$ cat src/rtl/cell_sweep_ctrl.sv
// cell_sweep_ctrl: exhaustive truth-table sweep of one combinational cell; SWEEP_OBSERVED_EN keeps a per-vector capture
module cell_sweep_ctrl #(
   parameter int N_IN = 3,
   parameter int SETTLE = 10,
   parameter logic [2**N_IN-1:0] EXPECT = 8'h1F
) (
   input  logic                 clk,
   input  logic                 rst,
   input  logic                 start,
   input  logic                 abort,
   output logic [N_IN-1:0]      cell_in,
   input  logic                 cell_out,
   output logic                 busy,
   output logic                 done,
   output logic                 pass,
   output logic [N_IN:0]        err_cnt,
   output logic [N_IN-1:0]      first_fail,
   output logic                 first_fail_vld,
   output logic [2**N_IN-1:0]   observed
);
   localparam int SW = SETTLE > 1 ? $clog2(SETTLE) : 1;
   typedef enum logic [1:0] {IDLE, WAIT, SAMPLE, DONE} state_t;
   state_t state;
   logic [N_IN-1:0] vec;
   logic [SW-1:0] settle;
   logic mis;
   logic take;
   assign mis = cell_out != EXPECT[vec];
   assign take = state == IDLE && start && !abort;
   // sweep sequencer: vector stepping, settle timing, mismatch bookkeeping
   always_ff @(posedge clk or posedge rst)
      if (rst) begin
         state <= IDLE;
         vec <= '0;
         settle <= '0;
         cell_in <= '0;
         busy <= 1'b0;
         done <= 1'b0;
         pass <= 1'b0;
         err_cnt <= '0;
         first_fail <= '0;
         first_fail_vld <= 1'b0;
      end else if (abort && state != IDLE) begin
         state <= IDLE;
         busy <= 1'b0;
         done <= 1'b0;
         cell_in <= '0;
         pass <= 1'b0;
      end else
         case (state)
            IDLE: if (take) begin
               state <= WAIT;
               vec <= '0;
               cell_in <= '0;
               settle <= SW'(SETTLE - 1);
               err_cnt <= '0;
               first_fail <= '0;
               first_fail_vld <= 1'b0;
               pass <= 1'b0;
               busy <= 1'b1;
            end
            WAIT: if (settle == '0) state <= SAMPLE;
               else settle <= settle - 1'b1;
            SAMPLE: begin
               err_cnt <= err_cnt + {{N_IN{1'b0}}, mis};
               if (mis && !first_fail_vld) begin
                  first_fail <= vec;
                  first_fail_vld <= 1'b1;
               end
               if (&vec) begin
                  state <= DONE;
                  done <= 1'b1;
                  busy <= 1'b0;
                  cell_in <= '0;
                  pass <= err_cnt == '0 && !mis;
               end else begin
                  state <= WAIT;
                  vec <= vec + 1'b1;
                  cell_in <= vec + 1'b1;
                  settle <= SW'(SETTLE - 1);
               end
            end
            DONE: begin
               state <= IDLE;
               done <= 1'b0;
            end
         endcase
`ifdef SWEEP_OBSERVED_EN
   // per-vector capture of the sampled cell output, cleared when a sweep starts
   always_ff @(posedge clk or posedge rst)
      if (rst) observed <= '0;
      else if (take) observed <= '0;
      else if (state == SAMPLE && !abort) observed[vec] <= cell_out;
`else
   assign observed = '0;
`endif
endmodule
$ cat config.mk
export PLATFORM = asap7
export DESIGN_NAME = cell_sweep_ctrl
export DESIGN_NICKNAME = d
export VERILOG_FILES = /design/src/rtl/cell_sweep_ctrl.sv
export SDC_FILE = /design/constraint.sdc
export NUM_CORES = 1
export LEC_CHECK = 0
export BUFFER_PORTS_ARGS = -buffer_cell BUFx2_ASAP7_75t_R
export CAP_MARGIN = 40
export CORE_MARGIN = 3
export CORE_UTILIZATION = 56
export CORNER = TC
export CTS_CLUSTER_SIZE = 28
export DETAILED_ROUTE_END_ITERATION = 12
export HOLD_SLACK_MARGIN = 5.0
export PLACE_DENSITY = 0.77
export SLEW_MARGIN = 15
export SYNTH_ARGS = -nofsm -noshare
export SYNTH_HDL_FRONTEND = slang
export SYNTH_SLANG_ARGS = --single-unit
$ cat constraint.sdc
# times in ps, capacitances in fF
create_clock -name clk -period 260 [get_ports clk]
set_input_delay 39 -clock clk [delete_from_list [all_inputs] [get_ports clk]]
set_output_delay 39 -clock clk [all_outputs]
set_load 5 [all_outputs]
==> results of run 1 <==
-- synthesized netlist by cell type, drive strengths merged --
| master | instances | area (µm²) |
|---|---|---|
| MAJ | 1 | 0.131 |
| OAI21 | 8 | 0.933 |
| AND4 | 2 | 0.219 |
| XOR2 | 1 | 0.160 |
| TIEHI | 1 | 0.0437 |
| INV | 23 | 1.05 |
| OA21 | 3 | 0.306 |
| OR4 | 7 | 0.729 |
| OR3 | 8 | 0.714 |
| AO221 | 1 | 0.146 |
| AOI21 | 4 | 0.467 |
| AO31 | 4 | 0.933 |
| AND5 | 1 | 0.117 |
| AO211 | 1 | 0.233 |
| OR2 | 1 | 0.0875 |
| DFFASRHQN | 23 | 8.72 |
| NOR3 | 1 | 0.160 |
| OAI22 | 3 | 0.437 |
| AO32 | 1 | 0.117 |
| AND2 | 2 | 0.175 |
| AO22 | 1 | 0.131 |
| TIELO | 1 | 0.0437 |
| NAND2 | 3 | 0.262 |
| XNOR2 | 3 | 0.496 |
| OA211 | 3 | 0.350 |
| AO21 | 5 | 0.452 |
| NOR2 | 1 | 0.0875 |
| AND3 | 5 | 0.481 |
| BUF | 13 | 1.20 |
-- final timing paths --
check / from / slack (ps) / depth (start not counted) / end
worst max-delay path: state[1] / 19 / 4 / settle[0]
min in group asynchronous: rst / 33 / 2 / done
max in group asynchronous: rst / 191 / 2 / state[1]
worst min-delay path: abort / 25 / 3 / cell_in[1]
worst max register to register: state[1] / 19 / 4 / settle[0]
worst min register to register: first_fail[2] / 54 / 1 / first_fail[2]
-- layout make-up --
cell class / count / area (µm²)
multi-input cells: 70 / 8.33
well taps: 40 / 1.17
clock buffers: 4 / 0.292
flip-flops and latches: 23 / 8.72
fillers: 182 / 8.66
repair buffers: 25 / 1.92
tie cells: 31 / 1.36
inverters: 23 / 1.05
-- placed cells by master, fill, tap and decap left out, types with 2 or more instances in the layout --
cell type / n
DFFASRHQNx1: 23
BUFx2: 22
AO21x1: 4
OR4x1: 6
OAI21x1: 8
INVx1: 21
AO31x2: 4
BUFx3: 7
AOI21x1: 4
NAND2x1: 3
TIELOx1: 8
OA211x2: 3
AND3x2: 3
OAI22x1: 3
OA21x2: 3
TIEHIx1: 23
OR3x1: 7
XNOR2x2: 2
AND3x1: 2
AND2x2: 2
-- logic make-up (layout without fill, tap and decap cells) --
family,after synthesis,after routing,synth area share (%)
other,2,31,0.451
DFF,23,23,45.0
adders and majority gates,1,1,0.677
and+or+nand+nor,31,31,15.7
xor gates and xnor gates,4,4,3.39
buffers and inverters,36,52,11.6
AOI/OAI and AO/OA,34,34,23.3
-- routing by layer --
metal	global-route usage, %	up-vias	wire (µm)
M2	6.75	715	133
M7	0	-	0
M1	-	497	-
M5	0.874	0	14
M3	6.85	85	189
M4	2.21	16	55
M6	0	0	0
-- stage by stage --
step | area [µm²] | power [mW] | util, % | hold WS [ps]
after floorplan | 20.6 | 0.216 | - | 54.4
after global placement | 22.5 | 0.232 | 71.6 | 56.6
after detailed placement | 22.5 | 0.234 | 71.6 | 56.8
after CTS | 22.8 | 0.279 | 72.5 | 24.7
after global routing | 22.8 | 0.289 | 72.5 | 23.7
final | 22.8 | 0.278 | 72.5 | 25.3
-- report_power, final --
group | internal, mW | total, mW | switching, mW
Clock | 0.0158 | 0.0465 | 0.0307
Combinational | 0.0490 | 0.121 | 0.0723
Sequential | 0.0958 | 0.110 | 0.0142
Total | 0.161 | 0.278 | 0.117
-- flip-flops by register name, summed over array words and instances, names as in the netlist --
name,cells
first_fail,3
pass,1
done,1
first_fail_vld,1
settle,4
vec,3
state,2
err_cnt,4
busy,1
cell_in,3
-- worst max-delay path, stage by stage (launching register included) --
cell and delay (ps):
DFFASRHQNx1 89, INVx3 19, OR4x1 60, AOI21x1 30
OA21x2 28
==> impl_results.md, run 1 <==
* Outcome: finished clean
* Worst EP required at about 300 ps
* Clk pin slew, worst setup/hold paths at between 30 and 40 ps
* Die width at about 12 µm
* Power Dens Cells at approximately 12000 nW/µm²
* CP startpoint kind: flop
* CORE AREA at 31.5 µm²
* N_diodes at 0
* Clock tree sinks at 23
* Final setup vio count at 0
* Endpoint class of the critical path: flop
* Worst vdd ir at between 6 and 7 mV
* Setup Buffers After CTS at 0
* Cell count after synthesis at between 100 and 150
* Hold-fix buffers, CTS at 0
* Routed Antenna Nets at 0
* WS Path Type: flop to flop
* Fin crit period at approximately 240 ps
* Post-DP HPWL at approximately 320 µm
* Vias in the first global route at about 1200
* Worst Hold Class: primary input to flop
* Full die area at 141 µm²
* Clock tree root driver cell: BUFx2
* Mean Syn Cell Area at around 0.15 µm²
* Routability cong. at about 0.49
* PnR worst setup slack at roughly 20 ps
* Vias per Instance at just over 6
* DRC at 0
* Wire per inst at 1.81 µm
* Netlist cell types at 39
* Vias after detailed routing at between 1000 and 1500
* DRT Pass-1 Iters at 2
* Arrival @ worst endpoint at 275 ps
* Yosys reg bits at 23
* Gr ovfl total at 0
* Fin. max-slew vios at 0
* Final TNS setup at 0 ps
* Leakage at 15.7 nW
* # rows at 20
* Clock Latency Late Sink at 49 ps
* P&R area growth vs syn at 17.8%
* Relative slew slack at 39.0%
* Max Root-Sink Buffers at 2
* All-Layer GR Usage at 3.42%
* Final net count at roughly 180
* Crit share post-route at 92.5%
* Initial Util at between 60% and 70%
* Non-Filler Instances at around 220
* Htree depth at 1
* Yosys Warn Count at 1
* Layout cell share with drive strength beyond 1 at 31.8%
* Post-Synthesis Cell Area at 19.4 µm²
* Die span in y at roughly 12 µm
* Placed Cells at 212
* Num CTS Buffers at 3
* RSZ-0062 raised after global routing: no
* Pre-CTS WS at roughly 28 ps
* CTS tree: built
* Drt total wl at between 300 and 400 µm
* Final hold viol count at 0
* Worst-path fanout max at 7
* Global-route wire length before repair at 616 µm
* Clock Skew at 4.63 ps
* IO buf count at 18
* Least-Margin Pin Slew at between 150 and 200 ps
* Post-cts resize count at 0
* Largest net degree at the start of global routing at 24
* Maxcap violations at 0
* Max Clk Rate at roughly 4200 MHz
* I/O pins at 27
* Drt initial violations at 16
* Sequential-to-total area share from yosys stat at 45.0%
Power figures use the tool's default switching activity.
==> run 2: changes to the inputs <==
--- a/config.mk
+++ b/config.mk
@@ -13,7 +13,7 @@
 export CTS_CLUSTER_SIZE = 28
 export DETAILED_ROUTE_END_ITERATION = 12
 export HOLD_SLACK_MARGIN = 5.0
-export PLACE_DENSITY = 0.77
+export PLACE_DENSITY = 0.88
 export SLEW_MARGIN = 15
 export SYNTH_ARGS = -nofsm -noshare
 export SYNTH_HDL_FRONTEND = slang
==> impl_results.md, run 2 (synthesized netlist as in run 1, its figures left out) <==
* Outcome: finished clean
* Gr ovfl total at 0 (unchanged)
* Worst Hold Class: primary input to flop
* WS Path Type: flop to flop
* Post-DP HPWL at 313 µm (-2.3%)
* DRT Pass-1 Iters at 4 (+2)
* CORE AREA at 31.5 µm² (unchanged)
* Worst Path Buf+Inv at 0 (-1)
* Endpoint class of the critical path: flop
* Fillers at 160 (-12%)
* Full die area at 141 µm² (unchanged)
* Clk pin slew, worst setup/hold paths at 36 ps (-3 ps)
* Vias in the first global route at 1252 (+2.5%)
* Vias after detailed routing at 1337 (+1.8%)
* Crit-path cells: AND4x1 > OR4x1 > AOI21x1 > OA21x2
* Drt initial violations at 24 (+8)
* Crit-path leading delay family: simple AND/OR/NAND/NOR gates
* Drt total wl at 379 µm (-3.3%)
* N_diodes at 0 (unchanged)
* Slowest cell delay on critical path at 80 ps (-9 ps)
* Clock Skew at 5.54 ps (+0.911 ps)
* Biggest regs: err_cnt: 4 flops, settle: 4 flops
* Maxcap violations at 0 (unchanged)
* Clock Latency Late Sink at 49 ps (about the same)
* Max Clk Rate at 4210 MHz (+1.3%)
* CP startpoint kind: flop
* RSZ-0062 raised after global routing: no
* All-Layer GR Usage at 3.29% (-0.13 points)
* Fin crit period at 237 ps (-3.20 ps)
* Post-place instance area at 22.5 µm² (-0.39%)
* Commonest cells after routing, fill and taps aside: DFFASRHQNx1 (23), TIEHIx1 (23), INVx1 (21), BUFx2 (21), BUFx3 (9)
* Arrival @ worst endpoint at 273 ps (-2 ps)
* Worst-path fanout max at 7 (unchanged)
* Die span in y at 11.9 µm (unchanged)
* Power Dens Cells at 12600 nW/µm² (+3.5%)
* CP max stage cell: DFFASRHQNx1
* CTS tree: built
* Crit share post-route at 91.3% (-1.2 points)
* # rows at 20 (unchanged)
* Max Root-Sink Buffers at 2 (unchanged)
* Final setup vio count at 0 (unchanged)
* DRC at 0 (unchanged)
* Vias per Instance at 6.13 (+0.89%)
* Final Instance Area at 23.1 µm² (+1.3%)
* Clock tree sinks at 23 (unchanged)
* Post-cts resize count at 0 (unchanged)
* Initial Util at 61.5% (unchanged)
* P&R area growth vs syn at 19.4%
* Relative slew slack at 40.7% (+1.7 points)
* Worst vdd ir at 6.89 mV (+3.3%)
* Fin. max-slew vios at 0 (unchanged)
* Final net count at 184 (+1.1%)
* Leakage at 16.2 nW (+3.6%)
* Die width at 11.9 µm (unchanged)
* Final hold viol count at 0 (unchanged)
* Largest net degree at the start of global routing at 24 (unchanged)
* Clock tree root driver cell: BUFx2
* I/O pins at 27 (unchanged)
* Htree depth at 1 (unchanged)
* Global-route wire length before repair at 604 µm (-1.9%)
* Num CTS Buffers at 3 (unchanged)
* Routed Antenna Nets at 0 (unchanged)
* Routability cong. at 0.490 (-0.53%)
* Least-Margin Pin Slew at 190 ps (-5.59 ps)
* Layout cell share with drive strength beyond 1 at 32.6% (+0.77 points)
* Worst EP required at 296 ps (about the same)
* Final TNS setup at 0 ps (unchanged)
* IO buf count at 18 (unchanged)
* Wire per inst at 1.74 µm (-4.2%)
* Hold-fix buffers, CTS at 0 (unchanged)
[run 2: cell count changes in the layout (fill, tap and decap cells not counted), sizes merged]
cell,change
BUF,+2
[run 2: worst paths after layout]
path,startpoint,endpoint,slack (ps),cells after the start
max in group asynchronous,rst,state[1],194,2
min reg2reg,first_fail[2],first_fail[2],54,1
min in group asynchronous,rst,cell_in[2],33,2
max,settle[2],settle[0],23,4
max reg2reg,settle[2],settle[0],23,4
min,abort,cell_in[1],27,3
[run 2: worst min-delay path, delay by kind of cell]
family          cells  cell delay [ps]
simple gates        1               24
buf+inv             1               21
compound gates      1                9
[run 2: repair_timing]
action                                  4_1_cts  5_1_grt
setup buffers                                 0        3
endpoints found under the setup margin        0        1
hold endpoints to repair                      0        0
[run 2: final cells by class]
| class | instances | area [µm²] | share of cell area, % |
|---|---|---|---|
| Multi-Input combinational cell | 70 | 8.33 | 36.0 |
| Inverter | 23 | 1.05 | 4.54 |
| Timing Repair Buffer | 27 | 2.10 | 9.07 |
| Tap cell | 40 | 1.17 | 5.04 |
| Sequential cell | 23 | 8.72 | 37.7 |
| Clock buffer | 4 | 0.423 | 1.83 |
| Tie cell | 31 | 1.36 | 5.86 |
[run 2: per-stage QoR]
step,hold WS (ps),util (%),total power [mW],std cells,worst slack [ps]
after floorplan,54.4,-,0.216,160,31.0
after global placement,56.3,71.3,0.231,211,21.4
after detailed placement,57.3,71.3,0.233,211,14.2
after CTS,24.9,72.6,0.290,215,5.34
after global routing,25.4,73.5,0.303,218,16.2
final,26.9,73.5,0.291,218,22.6
[run 2: metal layers]
metal / track usage (%) / wire length [µm]
M2: 6.65 / 127
M3: 6.64 / 188
M4: 1.84 / 50
M5: 0.874 / 14
M6: 0 / 0
M7: 0 / 0
[run 2: power by group]
group	total, mW	switching [mW]	internal [mW]
logic	0.123	0.0727	0.0504
clock network	0.0586	0.0306	0.0280
registers	0.110	0.0140	0.0958
==> run 3: changes to the inputs <==
--- a/config.mk
+++ b/config.mk
@@ -5,6 +5,7 @@
 export SDC_FILE = /design/constraint.sdc
 export NUM_CORES = 1
 export LEC_CHECK = 0
+export ABC_AREA = 1
 export BUFFER_PORTS_ARGS = -buffer_cell BUFx2_ASAP7_75t_R
 export CAP_MARGIN = 40
 export CORE_MARGIN = 3
@@ -12,8 +13,9 @@
 export CORNER = TC
 export CTS_CLUSTER_SIZE = 28
 export DETAILED_ROUTE_END_ITERATION = 12
+export GPL_TIMING_DRIVEN = 0
 export HOLD_SLACK_MARGIN = 5.0
-export PLACE_DENSITY = 0.88
+export PLACE_DENSITY = 0.89
 export SLEW_MARGIN = 15
 export SYNTH_ARGS = -nofsm -noshare
 export SYNTH_HDL_FRONTEND = slang
==> impl_results.md, run 3 <==
* Outcome: finished clean
* Min-Delay Endpoint: state[1]
* Post-DP HPWL at 339 µm (+8.2%)
* Gr ovfl total at 0 (unchanged)
* Count leader, synth: INVx1
* Largest net degree at the start of global routing at 24 (unchanged)
* Final net count at 223 (+21%)
* Hold-fix buffers, CTS at 0 (unchanged)
* Arrival @ worst endpoint at 280 ps (+7 ps)
* Sw Share at 47.9% (+7.7 points)
* Mean Syn Cell Area at 0.132 µm² (-11%)
* Combinational group share of total power at 52.0% (+9.8 points)
* Endpoint class of the critical path: flop
* Biggest regs: err_cnt: 4 flops, settle: 4 flops
* Min-delay src: abort
* Drt total wl at 415 µm (+9.5%)
* Full die area at 148 µm² (+4.6%)
* P&R area growth vs syn at 22.9%
* Drt initial violations at 13 (-46%)
* Yosys Warn Count at 1 (unchanged)
* Cell count after synthesis at 161 (+23%)
* Worst Hold Class: primary input to flop
* Max Root-Sink Buffers at 2 (unchanged)
* FF-to-FF End: settle[3]
* Clock Skew at 3.90 ps (-1.64 ps)
* Synth top area cells: DFFASRHQNx1 (41%), OAI21x1 (8.8%), NOR2x1 (8.3%)
* Layout cell share with drive strength beyond 1 at 25.8% (-6.8 points)
* Largest area contributor in the synthesized netlist: DFFASRHQNx1
* Initial Util at 61.2% (-0.30 points)
* Netlist cell types at 24 (-38%)
* Fin crit period at 246 ps (+8.71 ps)
* R2r worst-path depth at 7 (+3)
* CP startpoint kind: flop
* Hold_ws at 10.8 ps (-16.1 ps)
* DRC at 0 (unchanged)
* Commonest non-fill, non-tap cell in the layout: BUFx2
* IO buf count at 17 (-1)
* Worst-path fanout max at 6 (-1)
* N_diodes at 0 (unchanged)
* Power Dens Cells at 14300 nW/µm² (+14%)
* Leakage at 18.2 nW (+12%)
* Fin. max-slew vios at 0 (unchanged)
* # rows at 21 (+5.0%)
* Final Instance Area at 26.0 µm² (+13%)
* Final setup vio count at 0 (unchanged)
* All-Layer GR Usage at 3.38% (+0.091 points)
* Worst vdd ir at 4.27 mV (-38%)
* Die width at 12.2 µm (+2.3%)
* Clock Latency Late Sink at 49 ps (about the same)
* Non-Filler Instances at 259 (+19%)
* I/O pins at 27 (unchanged)
* CTS tree: built
* Pint at 0.194 mW (+11%)
* Post-Synthesis Cell Area at 21.2 µm² (+9.3%)
* Clk pin slew, worst setup/hold paths at 37 ps (about the same)
* Relative slew slack at 40.5% (-0.16 points)
* Post-synth ARST share at 100% (unchanged)
* Die span in y at 12.2 µm (+2.3%)
* RSZ-0062 raised after global routing: no
* Worst EP required at 294 ps (-2 ps)
* PnR worst setup slack at 13.9 ps (-8.71 ps)
* Wire per inst at 1.60 µm (-7.8%)
* Routed Antenna Nets at 0 (unchanged)
* Vias per Instance at 5.63 (-8.1%)
* WS Path Type: flop to flop
* Maxcap violations at 0 (unchanged)
* Final hold viol count at 0 (unchanged)
* Sequential-to-total area share from yosys stat at 41.2% (-3.8 points)
* Vias in the first global route at 1403 (+12%)
* Crit share post-route at 94.6% (+3.3 points)
* Top cell type's share of synthesized area at 41.2% (-3.8 points)
* R2R Setup Slk at 14 ps (-9 ps)
* Num CTS Buffers at 3 (unchanged)
* Clock tree sinks at 23 (unchanged)
* Final TNS setup at 0 ps (unchanged)
* Switch Pwr at 0.179 mW (+52%)
* Hold path cells at 3 (unchanged)
* Clock tree root driver cell: BUFx2
* Vias after detailed routing at 1459 (+9.1%)
* Commonest cells after routing, fill and taps aside: BUFx2 (29), INVx1 (28), DFFASRHQNx1 (23), TIEHIx1 (23), NOR2x1 (18)
* Top_reg_cell synth: DFFASRHQNx1
* Clock share of power at 12.5% (-7.6 points)
* Global-route wire length before repair at 661 µm (+9.4%)
* Post-place instance area at 25.1 µm² (+12%)
* Pre-CTS WS at -43.2 ps (-57.4 ps)
* Htree depth at 1 (unchanged)
* Synth top cells by count: INVx1 (29), DFFASRHQNx1 (23), NOR2x1 (20), NAND2x1 (17), OAI21x1 (16)
* Sequential share of power at 35.6% (-2.1 points)
* Placed Cells at 249 (+18%)
* Reg2Reg Launch Point: state[1]
* Yosys reg bits at 23 (unchanged)
* Routability cong. at 0.522 (+6.4%)
* Least-Margin Pin Slew at 190 ps (+0.510 ps)
* Max Clk Rate at 4060 MHz (-3.5%)
* DRT Pass-1 Iters at 2 (-2)
* CORE AREA at 34.6 µm² (+9.9%)
run 3: changes by cell type after synthesis, sizes merged, moves of 4 or more:
cell,change
NOR2,+19
INV,+9
NAND3,+7
OR3,-8
AO21,+4
AO31,-4
OR4,-7
NAND2,+15
OAI21,+8
run 3: area by class of cell:
type	instances	area, µm²
Buffer	10	0.875
Inverter	32	1.50
Multi-Input combinational cell	94	10.2
Tap cell	42	1.22
Timing Repair Buffer	23	1.82
Tie cell	31	1.36
Clock buffer	4	0.292
Sequential cell	23	8.72
Fill cell	183	8.56
run 3: what timing repair did:
| action | CTS | global route |
|---|---|---|
| gates resized for setup | 0 | 1 |
| endpoints found under the setup margin | 17 | 3 |
| pin swaps | 1 | 0 |
| setup buffers | 3 | 3 |
run 3: kinds of logic after synthesis:
| logic type | synth area share, % |
|---|---|
| and+or+nand+nor | 26.1 |
| AOI/OAI and AO/OA | 19.7 |
| buffers and inverters | 11.1 |
| xor gates and xnor gates | 1.51 |
| DFF | 41.2 |
| other | 0.413 |
run 3: worst max path at each step:
stage / cells past startpoint / start / endpoint / slack [ps]
after CTS: 7 / state[1] / pass / 7
after floorplan: 5 / state[1] / settle[3] / -15
after global placement: 5 / state[1] / settle[1] / -37
after detailed placement: 5 / state[1] / settle[3] / -43
final: 7 / state[1] / settle[3] / 14
after global routing: 7 / state[1] / settle[0] / 5
run 3: metrics by stage:
stage               util, %  power, mW
finish                 75.3      0.372
CTS                    74.3      0.368
detailed placement     72.6      0.319
global placement       72.6      0.315
global route           75.3      0.388
floorplan                 -      0.291
run 3: power by group through the flow:
stage / Clock [mW] / Combinational, mW / Sequential (mW)
6_report: 0.0464 / 0.194 / 0.132
5_1_grt: 0.0505 / 0.203 / 0.134
3_3_place_gp: 0 / 0.178 / 0.137
3_5_place_dp: 0 / 0.182 / 0.138
4_1_cts: 0.0473 / 0.188 / 0.133
2_1_floorplan: 0 / 0.157 / 0.135
run 3: worst max-delay path, stage by stage, from the launching register on:
cell and delay, ps:
DFFASRHQNx1 78, BUFx3 33, AOI211x1 19, BUFx6f 24, OAI21x1 25, NAND2x2 22, INVx2 15, AOI21x1 14
run 3: per-layer routing:
| layer | part of all wire (%) | GRT usage (%) | routed length, µm | vias to the layer above |
|---|---|---|---|---|
| M1 | - | - | - | 572 |
| M3 | 49 | 6.61 | 204 | 71 |
| M6 | 0 | 0 | 0 | 0 |
| M2 | 38 | 7.15 | 156 | 797 |
| M5 | 4.1 | 1.28 | 17 | 0 |
| M7 | 0 | 0 | 0 | - |
| M4 | 8.7 | 1.41 | 36 | 19 |
